<file path="src/rtl/sched_issue.sv">
// sched_issue -- single-entry in-order issue stage for the Raisin64 core.
//
// Holds one decoded instruction and issues it to a free execution unit of
// the matching class once its operands and destinations are free. A
// per-register scoreboard covers read-after-write and write-after-write
// hazards. ALUs are picked round-robin. Undecodable instructions are dropped
// and reported on the illegal pulse.
//
// Ports:
//   clk, rst_n                  clock, asynchronous active-low reset
//   flush                       discard the held instruction
//   in_valid / in_ready         decode handshake (in_ready is combinational)
//   in_type, in_unit            decoded type bit and unit field
//   in_r1, in_r2                source registers
//   in_rd, in_rd2               destination registers (rd2 for advint only)
//   wb_valid, wb_rn             finish ports, port i at wb_rn[i*REG_BITS +: REG_BITS]
//   alu_busy, *_busy            execution-unit busy flags
//   alu_en, *_en                registered one-cycle issue pulses
//   iss_rd, iss_rd2             destinations of the issued instruction, else 0
//   illegal                     registered pulse for a dropped instruction
//   sb_busy                     scoreboard contents (bit 0 always 0)
module sched_issue #(
  parameter int REG_BITS = 6,
  parameter int NUM_ALU  = 2,
  parameter int NUM_WB   = 2
) (
  input  logic                         clk,
  input  logic                         rst_n,
  input  logic                         flush,
  input  logic                         in_valid,
  output logic                         in_ready,
  input  logic                         in_type,
  input  logic [2:0]                   in_unit,
  input  logic [REG_BITS-1:0]          in_r1,
  input  logic [REG_BITS-1:0]          in_r2,
  input  logic [REG_BITS-1:0]          in_rd,
  input  logic [REG_BITS-1:0]          in_rd2,
  input  logic [NUM_WB-1:0]            wb_valid,
  input  logic [NUM_WB*REG_BITS-1:0]   wb_rn,
  input  logic [NUM_ALU-1:0]           alu_busy,
  input  logic                         advint_busy,
  input  logic                         mem_busy,
  input  logic                         branch_busy,
  output logic [NUM_ALU-1:0]           alu_en,
  output logic                         advint_en,
  output logic                         mem_en,
  output logic                         branch_en,
  output logic [REG_BITS-1:0]          iss_rd,
  output logic [REG_BITS-1:0]          iss_rd2,
  output logic                         illegal,
  output logic [(1<<REG_BITS)-1:0]     sb_busy
);

  localparam int NUM_REG = 1 << REG_BITS;
  localparam int PTR_W   = (NUM_ALU > 1) ? $clog2(NUM_ALU) : 1;

  // (base + off) modulo NUM_ALU, for off in [0, NUM_ALU]
  function automatic logic [PTR_W-1:0] wrap_idx(input logic [PTR_W-1:0] base, input int off);
    int sum;
    sum = int'(base) + off;
    if (sum >= NUM_ALU) begin
      sum = sum - NUM_ALU;
    end else begin
      sum = sum;
    end
    return sum[PTR_W-1:0];
  endfunction

  logic                hold_valid_r;
  logic                hold_type_r;
  logic [2:0]          hold_unit_r;
  logic [REG_BITS-1:0] hold_r1_r, hold_r2_r, hold_rd_r, hold_rd2_r;
  logic [NUM_REG-1:0]  sb_r;
  logic [PTR_W-1:0]    rr_ptr_r;

  logic                cls_alu_s, cls_adv_s, cls_mem_s, cls_br_s, cls_none_s;
  logic [NUM_REG-1:0]  wb_clr_s, eff_busy_s, sb_next_s;
  logic                alu_found_s;
  logic [PTR_W-1:0]    alu_gnt_s;
  logic [NUM_ALU-1:0]  alu_onehot_s;
  logic                hazard_s, unit_free_s, issue_s, drop_s, leave_s;

  // Unit class of the held instruction
  always_comb begin
    cls_alu_s  = ~hold_unit_r[2];
    cls_adv_s  = ~hold_type_r & (hold_unit_r == 3'd4);
    cls_mem_s  = hold_type_r & ((hold_unit_r == 3'd4) | (hold_unit_r == 3'd5) | (hold_unit_r == 3'd6));
    cls_br_s   = (hold_unit_r == 3'd7);
    cls_none_s = ~hold_type_r & ((hold_unit_r == 3'd5) | (hold_unit_r == 3'd6));
  end

  // Registers finishing this cycle; a same-cycle finish bypasses the hazard
  always_comb begin
    wb_clr_s = '0;
    for (int i = 0; i < NUM_WB; i++) begin
      if (wb_valid[i]) begin
        wb_clr_s[wb_rn[i*REG_BITS +: REG_BITS]] = 1'b1;
      end else begin
        wb_clr_s = wb_clr_s;
      end
    end
    eff_busy_s = sb_r & ~wb_clr_s;
  end

  // Round-robin ALU pick: first free ALU at or after rr_ptr
  always_comb begin
    alu_found_s = 1'b0;
    alu_gnt_s   = '0;
    for (int k = 0; k < NUM_ALU; k++) begin
      if (!alu_found_s && !alu_busy[wrap_idx(rr_ptr_r, k)]) begin
        alu_found_s = 1'b1;
        alu_gnt_s   = wrap_idx(rr_ptr_r, k);
      end else begin
        alu_found_s = alu_found_s;
      end
    end
    for (int k = 0; k < NUM_ALU; k++) begin
      alu_onehot_s[k] = (int'(alu_gnt_s) == k);
    end
  end

  // Issue / drop decision and decode handshake
  always_comb begin
    hazard_s = eff_busy_s[hold_r1_r] | eff_busy_s[hold_r2_r] | eff_busy_s[hold_rd_r] |
               (cls_adv_s & eff_busy_s[hold_rd2_r]);
    unit_free_s = (cls_alu_s & alu_found_s) | (cls_adv_s & ~advint_busy) |
                  (cls_mem_s & ~mem_busy) | (cls_br_s & ~branch_busy);
    issue_s  = hold_valid_r & ~flush & ~cls_none_s & ~hazard_s & unit_free_s;
    drop_s   = hold_valid_r & ~flush & cls_none_s;
    leave_s  = issue_s | drop_s;
    in_ready = ~flush & (~hold_valid_r | leave_s);
  end

  // Next scoreboard: clear finished registers, then set issued destinations
  always_comb begin
    sb_next_s = sb_r & ~wb_clr_s;
    if (issue_s) begin
      sb_next_s[hold_rd_r] = 1'b1;
      if (cls_adv_s) begin
        sb_next_s[hold_rd2_r] = 1'b1;
      end else begin
        sb_next_s = sb_next_s;
      end
    end else begin
      sb_next_s = sb_next_s;
    end
    // r0 is never tracked, which also covers "set only if nonzero"
    sb_next_s[0] = 1'b0;
  end

  // Hold register: flush empties it, otherwise reload on accept or empty on leave
  always_ff @(posedge clk or negedge rst_n) begin
    if (!rst_n) begin
      hold_valid_r <= 1'b0;
      hold_type_r  <= 1'b0;
      hold_unit_r  <= 3'd0;
      hold_r1_r    <= '0;
      hold_r2_r    <= '0;
      hold_rd_r    <= '0;
      hold_rd2_r   <= '0;
    end else if (flush) begin
      hold_valid_r <= 1'b0;
    end else if (in_valid && in_ready) begin
      hold_valid_r <= 1'b1;
      hold_type_r  <= in_type;
      hold_unit_r  <= in_unit;
      hold_r1_r    <= in_r1;
      hold_r2_r    <= in_r2;
      hold_rd_r    <= in_rd;
      hold_rd2_r   <= in_rd2;
    end else if (leave_s) begin
      hold_valid_r <= 1'b0;
    end else begin
      hold_valid_r <= hold_valid_r;
    end
  end

  // Scoreboard and round-robin pointer; flush leaves both untouched
  always_ff @(posedge clk or negedge rst_n) begin
    if (!rst_n) begin
      sb_r     <= '0;
      rr_ptr_r <= '0;
    end else begin
      sb_r <= sb_next_s;
      if (issue_s && cls_alu_s) begin
        rr_ptr_r <= wrap_idx(alu_gnt_s, 1);
      end else begin
        rr_ptr_r <= rr_ptr_r;
      end
    end
  end

  // Registered issue pulses and destinations
  always_ff @(posedge clk or negedge rst_n) begin
    if (!rst_n) begin
      alu_en    <= '0;
      advint_en <= 1'b0;
      mem_en    <= 1'b0;
      branch_en <= 1'b0;
      iss_rd    <= '0;
      iss_rd2   <= '0;
      illegal   <= 1'b0;
    end else begin
      alu_en    <= (issue_s && cls_alu_s) ? alu_onehot_s : '0;
      advint_en <= issue_s & cls_adv_s;
      mem_en    <= issue_s & cls_mem_s;
      branch_en <= issue_s & cls_br_s;
      iss_rd    <= issue_s ? hold_rd_r : '0;
      iss_rd2   <= (issue_s && cls_adv_s) ? hold_rd2_r : '0;
      illegal   <= drop_s;
    end
  end

  assign sb_busy = sb_r;

endmodule
</file>
<file path="config.mk">
export PLATFORM = ihp-sg13g2
export DESIGN_NAME = sched_issue
export DESIGN_NICKNAME = d
export VERILOG_FILES = /design/src/rtl/sched_issue.sv
export SDC_FILE = /design/constraint.sdc
export NUM_CORES = 1
export LEC_CHECK = 0
export BUFFER_PORTS_ARGS = -buffer_cell sg13g2_buf_2
export CAP_MARGIN = 10
export CORE_MARGIN = 35
export CORE_UTILIZATION = 55
export DETAILED_ROUTE_END_ITERATION = 10
export PLACE_DENSITY = 0.77
export REMOVE_ABC_BUFFERS = 1
export SLEW_MARGIN = 20
export SYNTH_ARGS = -nofsm -noshare
export SYNTH_HDL_FRONTEND = slang
export SYNTH_SLANG_ARGS = --single-unit
</file>
<file path="constraint.sdc">
create_clock -name clk -period 5.1 [get_ports clk]
set_input_delay 0.765 -clock clk [delete_from_list [all_inputs] [get_ports clk]]
set_output_delay 0.765 -clock clk [all_outputs]
set_load 0.05 [all_outputs]
</file>
---- Word-level counts from Yosys, hierarchy flattened ----
Index checks and enable logic that the tools add are counted.
word-level totals
  bits in registers ....................... 111
  bits in latches ......................... 0
  RAM bits ................................ 0
  ROM bits ................................ 0
  memories kept ........................... 0
operators by class
  add/sub/neg operators ................... 5
  multipliers ............................. 0
  div/mod/pow operators ................... 0
  order comparisons ....................... 15
  equality and inequality tests ........... 4
  shift operators ......................... 0
  mux-type cells .......................... 37
  bitwise operators ....................... 43
  reductions and logical operators ........ 11
operator list
  kind                                                                   number
  64-bit 2-to-1 mux                                                      4
  64-bit OR                                                              3
  64-bit AND                                                             1
  64-bit NOT                                                             1
  6-bit by 7-bit < comparator with 1-bit output, second input constant   6
  1-bit binary-select mux with 6-bit select                              4
  1-bit demux with 6-bit select                                          4
  6-bit by 1-bit >= comparator with 1-bit output, second input constant  4
  1-bit 2-to-1 mux                                                       22
  1-bit AND                                                              17
  3-bit equality test, second input constant                             4
  6-bit 2-to-1 mux                                                       2
  1-bit OR                                                               11
  1-bit NOT                                                              10
  1-bit logical AND                                                      8
  1-bit by 1-bit adder with 2-bit output, second input constant          2
  2-bit >= comparator, second input constant                             2
  1-bit by 2-bit < comparator with 1-bit output, second input constant   2
  3-bit nonzero test                                                     1
  1-bit subtractor, second input constant                                3
  1-bit by 2-bit >= comparator with 1-bit output, second input constant  1
  2-bit 2-to-1 mux                                                       1
  2-bit AND reduction                                                    1
  1-bit zero test                                                        1

---- Longest topological paths before layout ----
Gate-level depths: netlist (run 1).
  word-level depth ........................ 23
  mapped depth ............................ 16
  mapped depth without buffers ............ 10

---- Worst setup path before layout (run 1) ----
No wires, ideal clock.
  kind .................................... input to output
  start point ............................. input wb_rn[7]
  end point ............................... output in_ready
  arrival time ............................ 2.643 ns
  path slack .............................. 1.692 ns
  stages .................................. 14
  path through ............................ buf_8 -> or2_1 -> buf_4 -> or4_1 -> and3_2 -> a22oi_1 -> nand4_1 -> a221oi_1 -> nand4_1 -> a221oi_1 -> buf_2 -> buf_8 -> a21o_1 -> nor2b_1
between the ends
  longest elaborated chain between the ends .. 19
  elaborated cells on any way between the ends .. 27
  those cells by class .................... order compare (2); mux (11); bitwise (13); reduce/logical (1)
RTL lines
  element                                                                                                                                RTL line  RTL
  from (decl)                                                                                                                            39        input logic [NUM_WB*REG_BITS-1:0] wb_rn,
  6-bit by 7-bit < comparator with 1-bit output (implied by the code) or 6-bit by 1-bit >= comparator with 1-bit output (tied branches)  97        wb_clr_s[wb_rn[i*REG_BITS +: REG_BITS]] = 1'b1;
  1-bit logical AND (implied by the code)                                                                                                97
  1-bit 2-to-1 mux (implied by the code)                                                                                                 97
  1-bit demux with 6-bit select (*)                                                                                                      97
  64-bit OR (no line) (*)                                                                                                                -
  64-bit 2-to-1 mux (*)                                                                                                                  96        if (wb_valid[i]) begin
  64-bit NOT (*)                                                                                                                         102       eff_busy_s = sb_r & ~wb_clr_s;
  64-bit AND (*)                                                                                                                         102
  1-bit binary-select mux with 6-bit select                                                                                              124       hazard_s = eff_busy_s[hold_r1_r] | eff_busy_s[hold_r2_r] | eff_busy_s[hold_rd_r] |
  1-bit 2-to-1 mux (implied by the code)                                                                                                 124
  1-bit OR (2 in series)                                                                                                                 124
  1-bit OR (*)                                                                                                                           124
  1-bit NOT (*)                                                                                                                          128       issue_s = hold_valid_r & ~flush & ~cls_none_s & ~hazard_s & unit_free_s;
  1-bit AND (*) (2 in series)                                                                                                            128
  1-bit OR (*)                                                                                                                           130       leave_s = issue_s | drop_s;
  1-bit OR (*)                                                                                                                           131       in_ready = ~flush & (~hold_valid_r | leave_s);
  1-bit AND (*)                                                                                                                          131
  to (decl)                                                                                                                              31        output logic in_ready,
Every way passes the cells marked *; elsewhere a longest branch is shown, timed or not. The select of a mux whose other input is x is not followed.

---- Final worst setup path (run 1) ----
  start point ............................. input wb_rn[5]
  end point ............................... output in_ready
between the ends
  longest elaborated chain between the ends .. 20
  elaborated cells on any way between the ends .. 28
  those cells by class .................... order compare (2); mux (12); bitwise (13); reduce/logical (1)
RTL lines
  element                                                                                                                                RTL line
  6-bit by 7-bit < comparator with 1-bit output (implied by the code) or 6-bit by 1-bit >= comparator with 1-bit output (tied branches)  97
  1-bit logical AND (implied by the code)                                                                                                97
  1-bit 2-to-1 mux (implied by the code)                                                                                                 97
  1-bit demux with 6-bit select (*)                                                                                                      97
  64-bit 2-to-1 mux (*)                                                                                                                  96
  64-bit OR (no line)                                                                                                                    -
  64-bit 2-to-1 mux (*)                                                                                                                  96
  64-bit NOT (*)                                                                                                                         102
  [2 not listed]                                                                                                                         -
  1-bit 2-to-1 mux (implied by the code)                                                                                                 124
  1-bit OR (2 in series)                                                                                                                 124
  1-bit OR (*)                                                                                                                           124
  1-bit NOT (*)                                                                                                                          128
  1-bit AND (*) (2 in series)                                                                                                            128
  1-bit OR (*)                                                                                                                           130
  1-bit OR (*)                                                                                                                           131
  1-bit AND (*)                                                                                                                          131
Marked as above.

==> impl_results.md, run 1 <==
* Max-fanout violation count at 1
* Synth top area share at 29.3%
* Worst r2r src: hold_rd2_r[0]
* Max cap viols at 0
* Req. time, crit path at 4340 ps
* Die area at 64300 um2
* Worst setup SP type: input port
* Post-route cell area at 19900 um2
* DIE HEIGHT at 254 um
* Vias after detailed routing at 12400
* GP Congestion at 0.701
* Synth Cell Area at 18500 um2
* Final Max Slew Viols at 0
* Clock Latency Late Sink at 320 ps
* CTS buffer count at 17
* Min-delay src: sb_busy[44]
* Seq/Total Area, Yosys at 29.3%
* Most frequent cells in the layout: 144 x buf_1, 132 x buf_2, 111 x dfrbpq_1
* Hold Crit Class: reg -> reg
* Setup Viol. Count Final at 0
* Quantity of hold-fixing buffers added after cts at 0
* Static Leakage at 872 nW
* Total Routing Usage GR at 11.8%
* Number of global-route vias before repair at 11400
* Filler cell count in the final layout at 1841
* Drt pass-1 iters at 5
* Synth area leaders: dfrbpq_1 29%, o21ai_1 5.3%, nor4_1 5.0%, a22oi_1 4.9%, nor3_1 4.9%
* H-tree lvl count at 4
* Initial antenna violation count at 0
* Clock tree from TritonCTS: done
* Bufs on Longest Clock Path at 2
* Ports at 134
* Synth cell types at 36
* Placed Area at 19100 um2
* Area Overhead vs Synth at 7.27%
* Fin crit share at 86.5%
* I/O Buffers at 132
* Critical Path Start: wb_rn[5]
* Worst Max-Slew Pin Slew at 1030 ps
* Share of cells above drive strength 1 at 13.9%
* Area of the core at 32600 um2
* Wire length on Metal2 at 22.7 mm
* Crit-path max FO at 8
* Clock Skew at 22.8 ps
* Post-layout util at 61.1%
* Final ANT Viol Nets at 0
* Die Width at 254 um
* DRT iter0 DRCs at 1403
* Number of core rows at 47
* Synthesis-stage register bit count at 111
* DR WL Metal4 at 9.63 mm
* Total grt overflow at 0
* Number of diodes at 0
* Failing checks: fanout limit
* PD cells at 179 nW/um2
* Syn avg cell area at 13.6 um2
* VDD IR-drop max at 4790 uV
* Tmin final at 4410 ps
* Largest net degree at the start of global routing at 17
* Most common flop cell mapped by yosys: dfrbpq_1
* Gate Count Post-Synth at 1362
* Synthesis Warnings at 1
* WP data arrival at 3650 ps
* Post-CTS Resized at 0
* Detailed Place HPWL at 49.0 mm
* Starting Density at 56.9%
* Most common cell after layout, fill and taps aside: buf_1
* Final #Nets at 1558
* F_max at 227 MHz
* CP endpoint kind: output port
* CTS clk-pin slew, worst paths at 30 ps
* Slew headroom at 58.9%
* Metal3 wire length at 26.8 mm
* Uppermost layer routed: Metal5
* Crit Path Category: in -> out
* Area leader, netlist: dfrbpq_1
* Unrepaired setup endpoints after global routing: no
* Root Driver: buf_8
* Run status: finished, violations left
* # clock sinks at 111
* Final wirelength at 60.7 mm
* Tap cell count at 0
* WL per Instance at 40.3 um
* Vias per cell at 8.25
* Post CTS Setup Buffer Count at 0
* Hold Fails Final Rpt at 0
* # DRC at 0
* First-pass GRT wire length at 86.0 mm
## synth_stat cells (17+ instances only)
cell type  instances
a21oi_1           53
nor3_1           100
a221oi_1          46
mux2_1            17
nor2b_1           57
nor4_1            86
nand2b_1          31
nor3_2            33
and2_1            25
o21ai_1          108
nor2_1            53
buf_8             21
buf_4             24
nand2_1          105
nand4_1           42
nand3b_1          19
nand3_1           44
buf_2             24
dfrbpq_1         111
a22oi_1           84
buf_1             81
nor4_2            18
inv_1             85
or3_1             20
## state kept, by name (all words and copies together) (netlist names)
| signal | count |
|---|---|
| hold_type_r | 1 |
| hold_valid_r | 1 |
| hold_r2_r | 6 |
| iss_rd | 6 |
| hold_unit_r | 3 |
| advint_en | 1 |
| illegal | 1 |
| hold_rd_r | 6 |
| hold_rd2_r | 6 |
| hold_r1_r | 6 |
| rr_ptr_r | 1 |
| branch_en | 1 |
| iss_rd2 | 6 |
| alu_en | 2 |
| sb_busy | 63 |
| mem_en | 1 |
## where the power goes
group          switching [mW]  internal [mW]
Sequential             0.0994           1.38
Combinational           0.939          0.422
Clock                   0.250          0.472
Total                    1.29           2.27
## path summary, 6_finish.rpt
kind,end,slack [ps],depth (start not counted)
max,in_ready,690,14
min,sb_busy[44],310,2
max reg2reg,sb_busy[34],1640,16
min reg2reg,sb_busy[44],310,2
max in group asynchronous,illegal,3230,6
min in group asynchronous,sb_busy[16],680,1
## critical path: stages
cell and delay (ps):
buf_2 70, buf_1 150, nand3b_1 480, o21ai_1 350, o21ai_1 110, o21ai_1 60
a221oi_1 110, a221oi_1 240, nand4_1 490, a22oi_1 170, buf_1 200, a21o_1 170
nor2b_1 100, buf_2 160
## cells by family (layout without fill, tap and decap cells)
family | count (synthesis) | after routing | share of synthesized area (%)
buf+inv | 235 | 379 | 11.4
mux | 32 | 32 | 4.75
xor+xnor | 1 | 1 | 0.0783
other cells | 1 | 1 | 0.0391
flops | 111 | 111 | 29.3
compound gates | 296 | 296 | 16.7
simple gates | 686 | 686 | 37.7
## metrics by stage
step | total power, mW | hold slack, ps | cells | TNS (ps) | setup WS, ps
floorplan | 2.28 | 278 | 1212 | -906 | -32.9
global placement | 2.79 | 283 | 1488 | 0 | 892
detailed placement | 2.80 | 294 | 1488 | 0 | 832
CTS | 3.53 | 305 | 1506 | 0 | 825
global route | 3.68 | 315 | 1506 | 0 | 494
finish | 3.56 | 307 | 1506 | 0 | 686
## cell type report
class	count	area, um2	share of cell area, %
multi-input combinational	1015	11000	55.2
timing repair buffer	276	2240	11.3
tie	1	7.26	0.0365
clock inverter	1	5.44	0.0274
sequential	111	5440	27.3
inverter	85	463	2.33
clock buffer	17	749	3.77
## per-layer routing
metal,track usage [%],vias to the layer above
Metal3,19.3,1272
Metal1,-,5410
Metal4,2.82,157
Metal5,0.448,-
Metal2,25.4,5587
Power figures use the tool's default switching activity.
==> run 2, diff against run 1 <==
==> constraint.sdc (replaced) <==
create_clock -name clk -period 5.1 [get_ports clk]
set_input_delay 0.255 -clock clk [delete_from_list [all_inputs] [get_ports clk]]
set_output_delay 0.255 -clock clk [all_outputs]
set_load 0.05 [all_outputs]
==> run 2 against run 1 <==
Compared with the run above: the flow still finishes with violations (fanout limit); register-to-register slack worse by 260 ps; cell count shrank 0.13%; final area hardly changed; die area unchanged; non-clock buffer count decreased by 2; maximum frequency up 16%; via count shrank 0.56%; critical path type unchanged; highest routed layer unchanged.
==> impl_results.md, run 2 (synthesis results as in run 1) <==
* CP endpoint kind: output port
* Worst setup SP type: input port
* Most frequent cells in the layout: 142 x buf_1, 132 x buf_2, 111 x dfrbpq_1
* Largest register FFs at 63 (unchanged)
* Static Leakage at 884 nW (+1.3%)
* WL per Instance at 40.6 um (+0.66%)
* Number of global-route vias before repair at 11400 (+0.43%)
* CTS clk-pin slew, worst paths at 30 ps (about the same)
* Number of diodes at 0 (unchanged)
* Worst reg2reg path depth at 16 (unchanged)
* Bufs on Longest Clock Path at 2 (unchanged)
* Setup Viol. Count Final at 0 (unchanged)
* Root Driver: buf_8
* First-pass GRT wire length at 87.1 mm (+1.3%)
* Min-delay src: flush
* DRT iter0 DRCs at 1453 (+3.6%)
* Clock Latency Late Sink at 320 ps (about the same)
* GP Congestion at 0.670 (-4.4%)
* Final Max Slew Viols at 0 (unchanged)
* CTS buffer count at 17 (unchanged)
* Tmin final at 3800 ps (-615 ps)
* Run status: finished, violations left
* Total grt overflow at 0 (unchanged)
* Share of cells above drive strength 1 at 14.0% (+0.019 points)
* Post-CTS Resized at 0 (unchanged)
* H-tree lvl count at 4 (unchanged)
* Tap cell count at 0 (unchanged)
* Hold depth at 2 (unchanged)
* Hold Fails Final Rpt at 0 (unchanged)
* Drt pass-1 iters at 5 (unchanged)
* Max cap viols at 0 (unchanged)
* Slew headroom at 58.4% (-0.49 points)
* Area of the core at 32600 um2 (unchanged)
* DIE HEIGHT at 254 um (unchanged)
* Number of core rows at 47 (unchanged)
* Most common cell after layout, fill and taps aside: buf_1
* Detailed Place HPWL at 49.1 mm (+0.21%)
* WP data arrival at 3540 ps (-110 ps)
* VDD IR-drop max at 8650 uV (+80%)
* Clock tree from TritonCTS: done
* Hold Crit Class: in -> reg
* Hold EP: hold_valid_r
* Worst r2r src: hold_rd2_r[2]
* Starting Density at 56.9% (unchanged)
* Unrepaired setup endpoints after global routing: no
* Ports at 134 (unchanged)
* Initial antenna violation count at 0 (unchanged)
* Area Overhead vs Synth at 7.19% (about the same)
* # DRC at 0 (unchanged)
* Fin crit share at 74.5% (-12 points)
* Crit-path max FO at 8 (unchanged)
* Worst R2R Setup Slack at 1380 ps (-260 ps)
* Largest net degree at the start of global routing at 17 (unchanged)
* F_max at 263 MHz (+16%)
* Vias after detailed routing at 12400 (-0.56%)
* Vias per cell at 8.22 (-0.43%)
* Worst Max-Slew Pin Slew at 1040 ps (+12.3 ps)
* Total Routing Usage GR at 12.0% (+0.17 points)
* Max-fanout violation count at 1 (unchanged)
* Req. time, crit path at 4850 ps (+510 ps)
* Failing checks: fanout limit
* I/O Buffers at 132 (unchanged)
* Final ANT Viol Nets at 0 (unchanged)
* Post CTS Setup Buffer Count at 0 (unchanged)
* TNS Setup at 0 ps (unchanged)
* Clock Skew at 18.0 ps (-4.79 ps)
* PD cells at 179 nW/um2 (about the same)
* Final #Nets at 1556 (-0.13%)
* Quantity of hold-fixing buffers added after cts at 0 (unchanged)
* Die area at 64300 um2 (unchanged)
* Place WS at 1300 ps (+468 ps)
* RR Endpoint: sb_busy[39]
* # clock sinks at 111 (unchanged)
* Crit Path Category: in -> out
* Die Width at 254 um (unchanged)
* Worst Slack Setup Final at 1300 ps (+615 ps)
* Final wirelength at 61.0 mm (+0.53%)
run 2: cell count changes in the layout (fill, tap and decap cells not counted):
cell	before	now
buf_1	144	142
run 2: how the worst max path moves through the flow:
| stage | slack, ps | to | cells after the start | from |
|---|---|---|---|---|
| floorplan | 480 | sb_busy[57] | 10 | wb_rn[0] |
| global placement | 1380 | sb_busy[35] | 16 | wb_rn[9] |
| detailed placement | 1300 | sb_busy[39] | 16 | wb_rn[9] |
| CTS | 1460 | in_ready | 15 | wb_rn[0] |
| global route | 1110 | in_ready | 15 | wb_rn[0] |
| finish | 1300 | in_ready | 15 | wb_rn[0] |
run 2: power breakdown:
group,switching [mW],internal (mW)
Clock,0.246,0.471
Combinational,0.942,0.421
Sequential,0.0964,1.38
Total,1.28,2.27
run 2: metrics by stage:
stage | cell area [um2] | hold WS, ps | utilization, % | total power [mW] | std cells
after global routing | 19900 | 62.3 | 61.0 | 3.69 | 1504
after global placement | 19100 | 284 | 58.7 | 2.79 | 1486
after CTS | 19900 | 53.0 | 61.0 | 3.53 | 1504
after detailed placement | 19100 | 290 | 58.7 | 2.80 | 1486
final | 19900 | 76.7 | 61.0 | 3.56 | 1504
after floorplan | 16900 | 278 | - | 2.28 | 1212
run 2: worst max-delay path: stages:
cell and delay, ps:
buf_2 90, nand2_1 140, buf_1 250, buf_1 220
nor4_2 280, or3_1 210, mux2_1 150, nand3_1 100
a221oi_1 210, nand4_1 440, a22oi_1 410, buf_1 310
a21o_1 210, nor2b_1 120, buf_2 150
run 2: final cells by class:
class	count	area [um2]
Multi-Input combinational cell	1015	11000
Clock buffer	17	749
Tie cell	1	7.26
Sequential cell	111	5440
Timing Repair Buffer	274	2230
Inverter	85	463
Clock inverter	1	5.44
Fill cell	1796	12700
run 2: metal layers:
layer,track usage (%),vias up,wire [um]
Metal1,-,5410,-
Metal2,26.6,5533,23500
Metal5,0.394,-,1680
Metal4,1.90,180,8900
Metal3,19.8,1233,27000
==> run 3, diff against run 2 <==
--- a/config.mk
+++ b/config.mk
@@ -5,12 +5,13 @@
 export SDC_FILE = /design/constraint.sdc
 export NUM_CORES = 1
 export LEC_CHECK = 0
+export ABC_AREA = 1
 export BUFFER_PORTS_ARGS = -buffer_cell sg13g2_buf_2
 export CAP_MARGIN = 10
 export CORE_MARGIN = 35
 export CORE_UTILIZATION = 55
 export DETAILED_ROUTE_END_ITERATION = 10
-export PLACE_DENSITY = 0.77
+export PLACE_DENSITY = 0.78
 export REMOVE_ABC_BUFFERS = 1
 export SLEW_MARGIN = 20
 export SYNTH_ARGS = -nofsm -noshare
==> constraint.sdc (replaced) <==
create_clock -name clk -period 3.5 [get_ports clk]
set_input_delay 0.175 -clock clk [delete_from_list [all_inputs] [get_ports clk]]
set_output_delay 0.175 -clock clk [all_outputs]
set_load 0.05 [all_outputs]
==> run 3 against run 2 <==
Compared with the run above: the flow still finishes with violations (fanout limit); sequential power is 38% higher; critical path type is now reg -> reg; global-route usage shrank 0.35 points; register-to-register slack got worse by 940 ps.
==> impl_results.md, run 3 <==
* Sequential share of power at 45.5% (+4.0 points)
* Tmin final at 3060 ps
* Vias after detailed routing at 10900 (-12%)
* # clock sinks at 111 (unchanged)
* VDD IR-drop max at 10000 uV (+16%)
* Number of core rows at 44 (-6.4%)
* Wire length on Metal2 at 21.0 mm (-10%)
* Share of cells above drive strength 1 at 15.7% (+1.7 points)
* Placed Area at 17200 um2 (-10%)
* F_max at 327 MHz
* I/O Buffers at 132 (unchanged)
* Slew headroom at 61.9% (+3.5 points)
* Crit-path cells: inv_1 -> nor3_1 -> buf_1 -> nand4_1 -> nand2_1 -> nor2_1 -> nand2_1 -> nand2_1 -> nand2_1 -> nor2_2 -> nand2_1 -> nand2_1 -> nand2_1 -> a21oi_2 -> nand2_2 -> buf_1 -> buf_1 -> buf_1 -> o21ai_1
* Post-layout util at 64.2% (+3.1 points)
* Max cap viols at 0 (unchanged)
* Failing checks: fanout limit
* Initial antenna violation count at 0 (unchanged)
* Unrepaired setup endpoints after global routing: no
* Synthesis Warnings at 1 (unchanged)
* Logic pwr share at 31.3% (-7.0 points)
* Ports at 134 (unchanged)
* WP buf/inv at 5 (unchanged)
* Post CTS Setup Buffer Count at 0 (unchanged)
* Number of diodes at 0 (unchanged)
* Drt pass-1 iters at 5 (unchanged)
* Total grt overflow at 0 (unchanged)
* Max-fanout violation count at 1 (unchanged)
* Hold Crit Class: in -> reg
* Setup Viol. Count Final at 0 (unchanged)
* Post-CTS Resized at 0 (unchanged)
* WL per Instance at 34.7 um (-14%)
* P_int at 3.02 mW (+33%)
* Critical path's largest stage delay at 600 ps (+160 ps)
* Metal3 wire length at 23.9 mm (-11%)
* DR WL Metal4 at 7.24 mm (-19%)
* CTS buffer count at 17 (unchanged)
* Synth area leaders: dfrbpq_1 34%, nand2_1 17%, nand3_1 10%, o21ai_1 5.1%, nand4_1 4.3%
* Area of the core at 28300 um2 (-13%)
* Post-synth top cells: 386 x nand2_1, 185 x nand3_1, 111 x dfrbpq_1, 98 x inv_1, 90 x o21ai_1
* Root Driver: buf_8
* Synth top area share at 33.9% (+4.6 points)
* CP endpoint kind: flip-flop
* Kind of cell adding the most delay to the critical path: simple AND/OR/NAND/NOR gates
* Clk network pwr share at 23.2% (+3.0 points)
* Gate Count Post-Synth at 1342 (-1.5%)
* Vias per cell at 7.11 (-13%)
* Synthesis-stage register bit count at 111 (unchanged)
* Req. time, crit path at 3670 ps (-1180 ps)
* Top-count cell post-synth: nand2_1
* Detailed Place HPWL at 42.0 mm (-15%)
* Largest register FFs at 63 (unchanged)
* Crit-path max FO at 8 (unchanged)
* Tap cell count at 0 (unchanged)
* DRT iter0 DRCs at 1250 (-14%)
* Synth cell types at 27 (-25%)
* Total Routing Usage GR at 11.6% (-0.35 points)
* Switch Pwr at 1.47 mW (+14%)
* Most used cell, CP: nand2_1
* Worst hold margin at 47.0 ps (-29.6 ps)
* Most common cell after layout, fill and taps aside: nand2_1
* Slowest stage cell, crit path: nor3_1
* H-tree lvl count at 4 (unchanged)
* PD cells at 247 nW/um2 (+38%)
* Worst Max-Slew Pin Slew at 955 ps (-88.5 ps)
* CTS clk-pin slew, worst paths at 30 ps (about the same)
* Hold Fails Final Rpt at 0 (unchanged)
* Post-route cell area at 18200 um2 (-8.6%)
* Switching part of the total power at 32.7% (-3.4 points)
* Run status: finished, violations left
* GP Congestion at 0.668 (-0.31%)
* Area Overhead vs Synth at 13.4%
* Final wirelength at 53.3 mm (-13%)
* Area leader, netlist: dfrbpq_1
* WP data arrival at 3230 ps (-310 ps)
* Filler cell count in the final layout at 1570 (-13%)
* Number of global-route vias before repair at 9843 (-14%)
* Overall power at 4.49 mW (+26%)
* Most frequent cells in the layout: 386 x nand2_1, 185 x nand3_1, 136 x buf_2
* Seq/Total Area, Yosys at 33.9% (+4.6 points)
* Bufs on Longest Clock Path at 2 (unchanged)
* Fin crit share at 87.4%
* Synth Cell Area at 16000 um2 (-14%)
* DIE HEIGHT at 241 um (-5.1%)
* # DRC at 0 (unchanged)
* Clock Latency Late Sink at 320 ps (about the same)
* Static Leakage at 715 nW (-19%)
* Worst setup SP type: flip-flop
* Final #Nets at 1588 (+2.1%)
* Final Max Slew Viols at 0 (unchanged)
* Most common flop cell mapped by yosys: dfrbpq_1
* Die area at 58000 um2 (-9.9%)
* Syn avg cell area at 11.9 um2 (-12%)
* Starting Density at 56.6% (-0.37 points)
* Largest net degree at the start of global routing at 17 (unchanged)
* TNS Setup at 0 ps (unchanged)
* Final ANT Viol Nets at 0 (unchanged)
* First-pass GRT wire length at 75.1 mm (-14%)
* Clock Skew at 25.2 ps (+7.23 ps)
* Crit Path Category: reg -> reg
* Die Width at 241 um (-5.1%)
* Clock tree from TritonCTS: done
[run 3: area by class of cell]
class	instances	area (um2)	share of cell area, %
Clock buffer	17	749	4.12
Clock inverter	1	5.44	0.0299
Inverter	106	595	3.27
Multi-Input combinational cell	1050	9160	50.4
Sequential cell	111	5440	29.9
Tie cell	1	7.26	0.0399
Timing Repair Buffer	250	2230	12.3
[run 3: power groups by stage]
stage          registers (mW)  clock network (mW)  logic [mW]
5_1_grt                  2.05                1.10        1.51
3_3_place_gp             2.05                   0        1.34
2_1_floorplan            2.24                   0       0.640
3_5_place_dp             2.05                   0        1.35
6_report                 2.04                1.04        1.41
4_1_cts                  2.04                1.05        1.35
[run 3: worst paths after layout]
| kind | from | end | slack [ps] | depth (start not counted) |
|---|---|---|---|---|
| worst max-delay path | hold_rd2_r[1] | sb_busy[57] | 440 | 19 |
| worst min-delay path | in_type | hold_type_r | 50 | 3 |
| worst max register to register | hold_rd2_r[1] | sb_busy[57] | 440 | 19 |
| worst min register to register | rr_ptr_r | rr_ptr_r | 300 | 2 |
| max in group asynchronous | rst_n | sb_busy[26] | 2480 | 5 |
| min in group asynchronous | rst_n | rr_ptr_r | 90 | 1 |
[run 3: worst reg2reg max path: cells and delay by family, from the launching register on]
family | cells | stage delay [ps]
flip-flops | 1 | 250
buffers and inverters | 5 | 1160
AND/OR/NAND/NOR | 12 | 1360
AO/OA/AOI/OAI | 2 | 170
[run 3: cell families (layout without fill, tap and decap cells)]
logic type,count (synthesis),after routing,share of synthesized area [%]
AND/OR/NAND/NOR,841,841,44.3
AO/OA/AOI/OAI,209,209,12.8
buffers and inverters,180,374,8.93
flip-flops,111,111,33.9
other,1,1,0.0453
[run 3: what timing repair did]
action | in CTS | in global routing
hold endpoints to repair | 1 | 15
hold buffers | 1 | 15
endpoints found under the setup margin | 0 | 0
[run 3: per-layer routing]
layer	vias up	track usage [%]	part of all wire, %
Metal5	-	0.303	2.0
Metal4	106	1.78	14
Metal3	968	19.6	45
Metal2	4841	25.6	39
Metal1	5007	-	-
[run 3: stage by stage]
step                std cells  setup slack [ps]
floorplan                1268             -81.2
global placement         1502               634
detailed placement       1502               607
CTS                      1521               583
global route             1536               302
finish                   1536               442
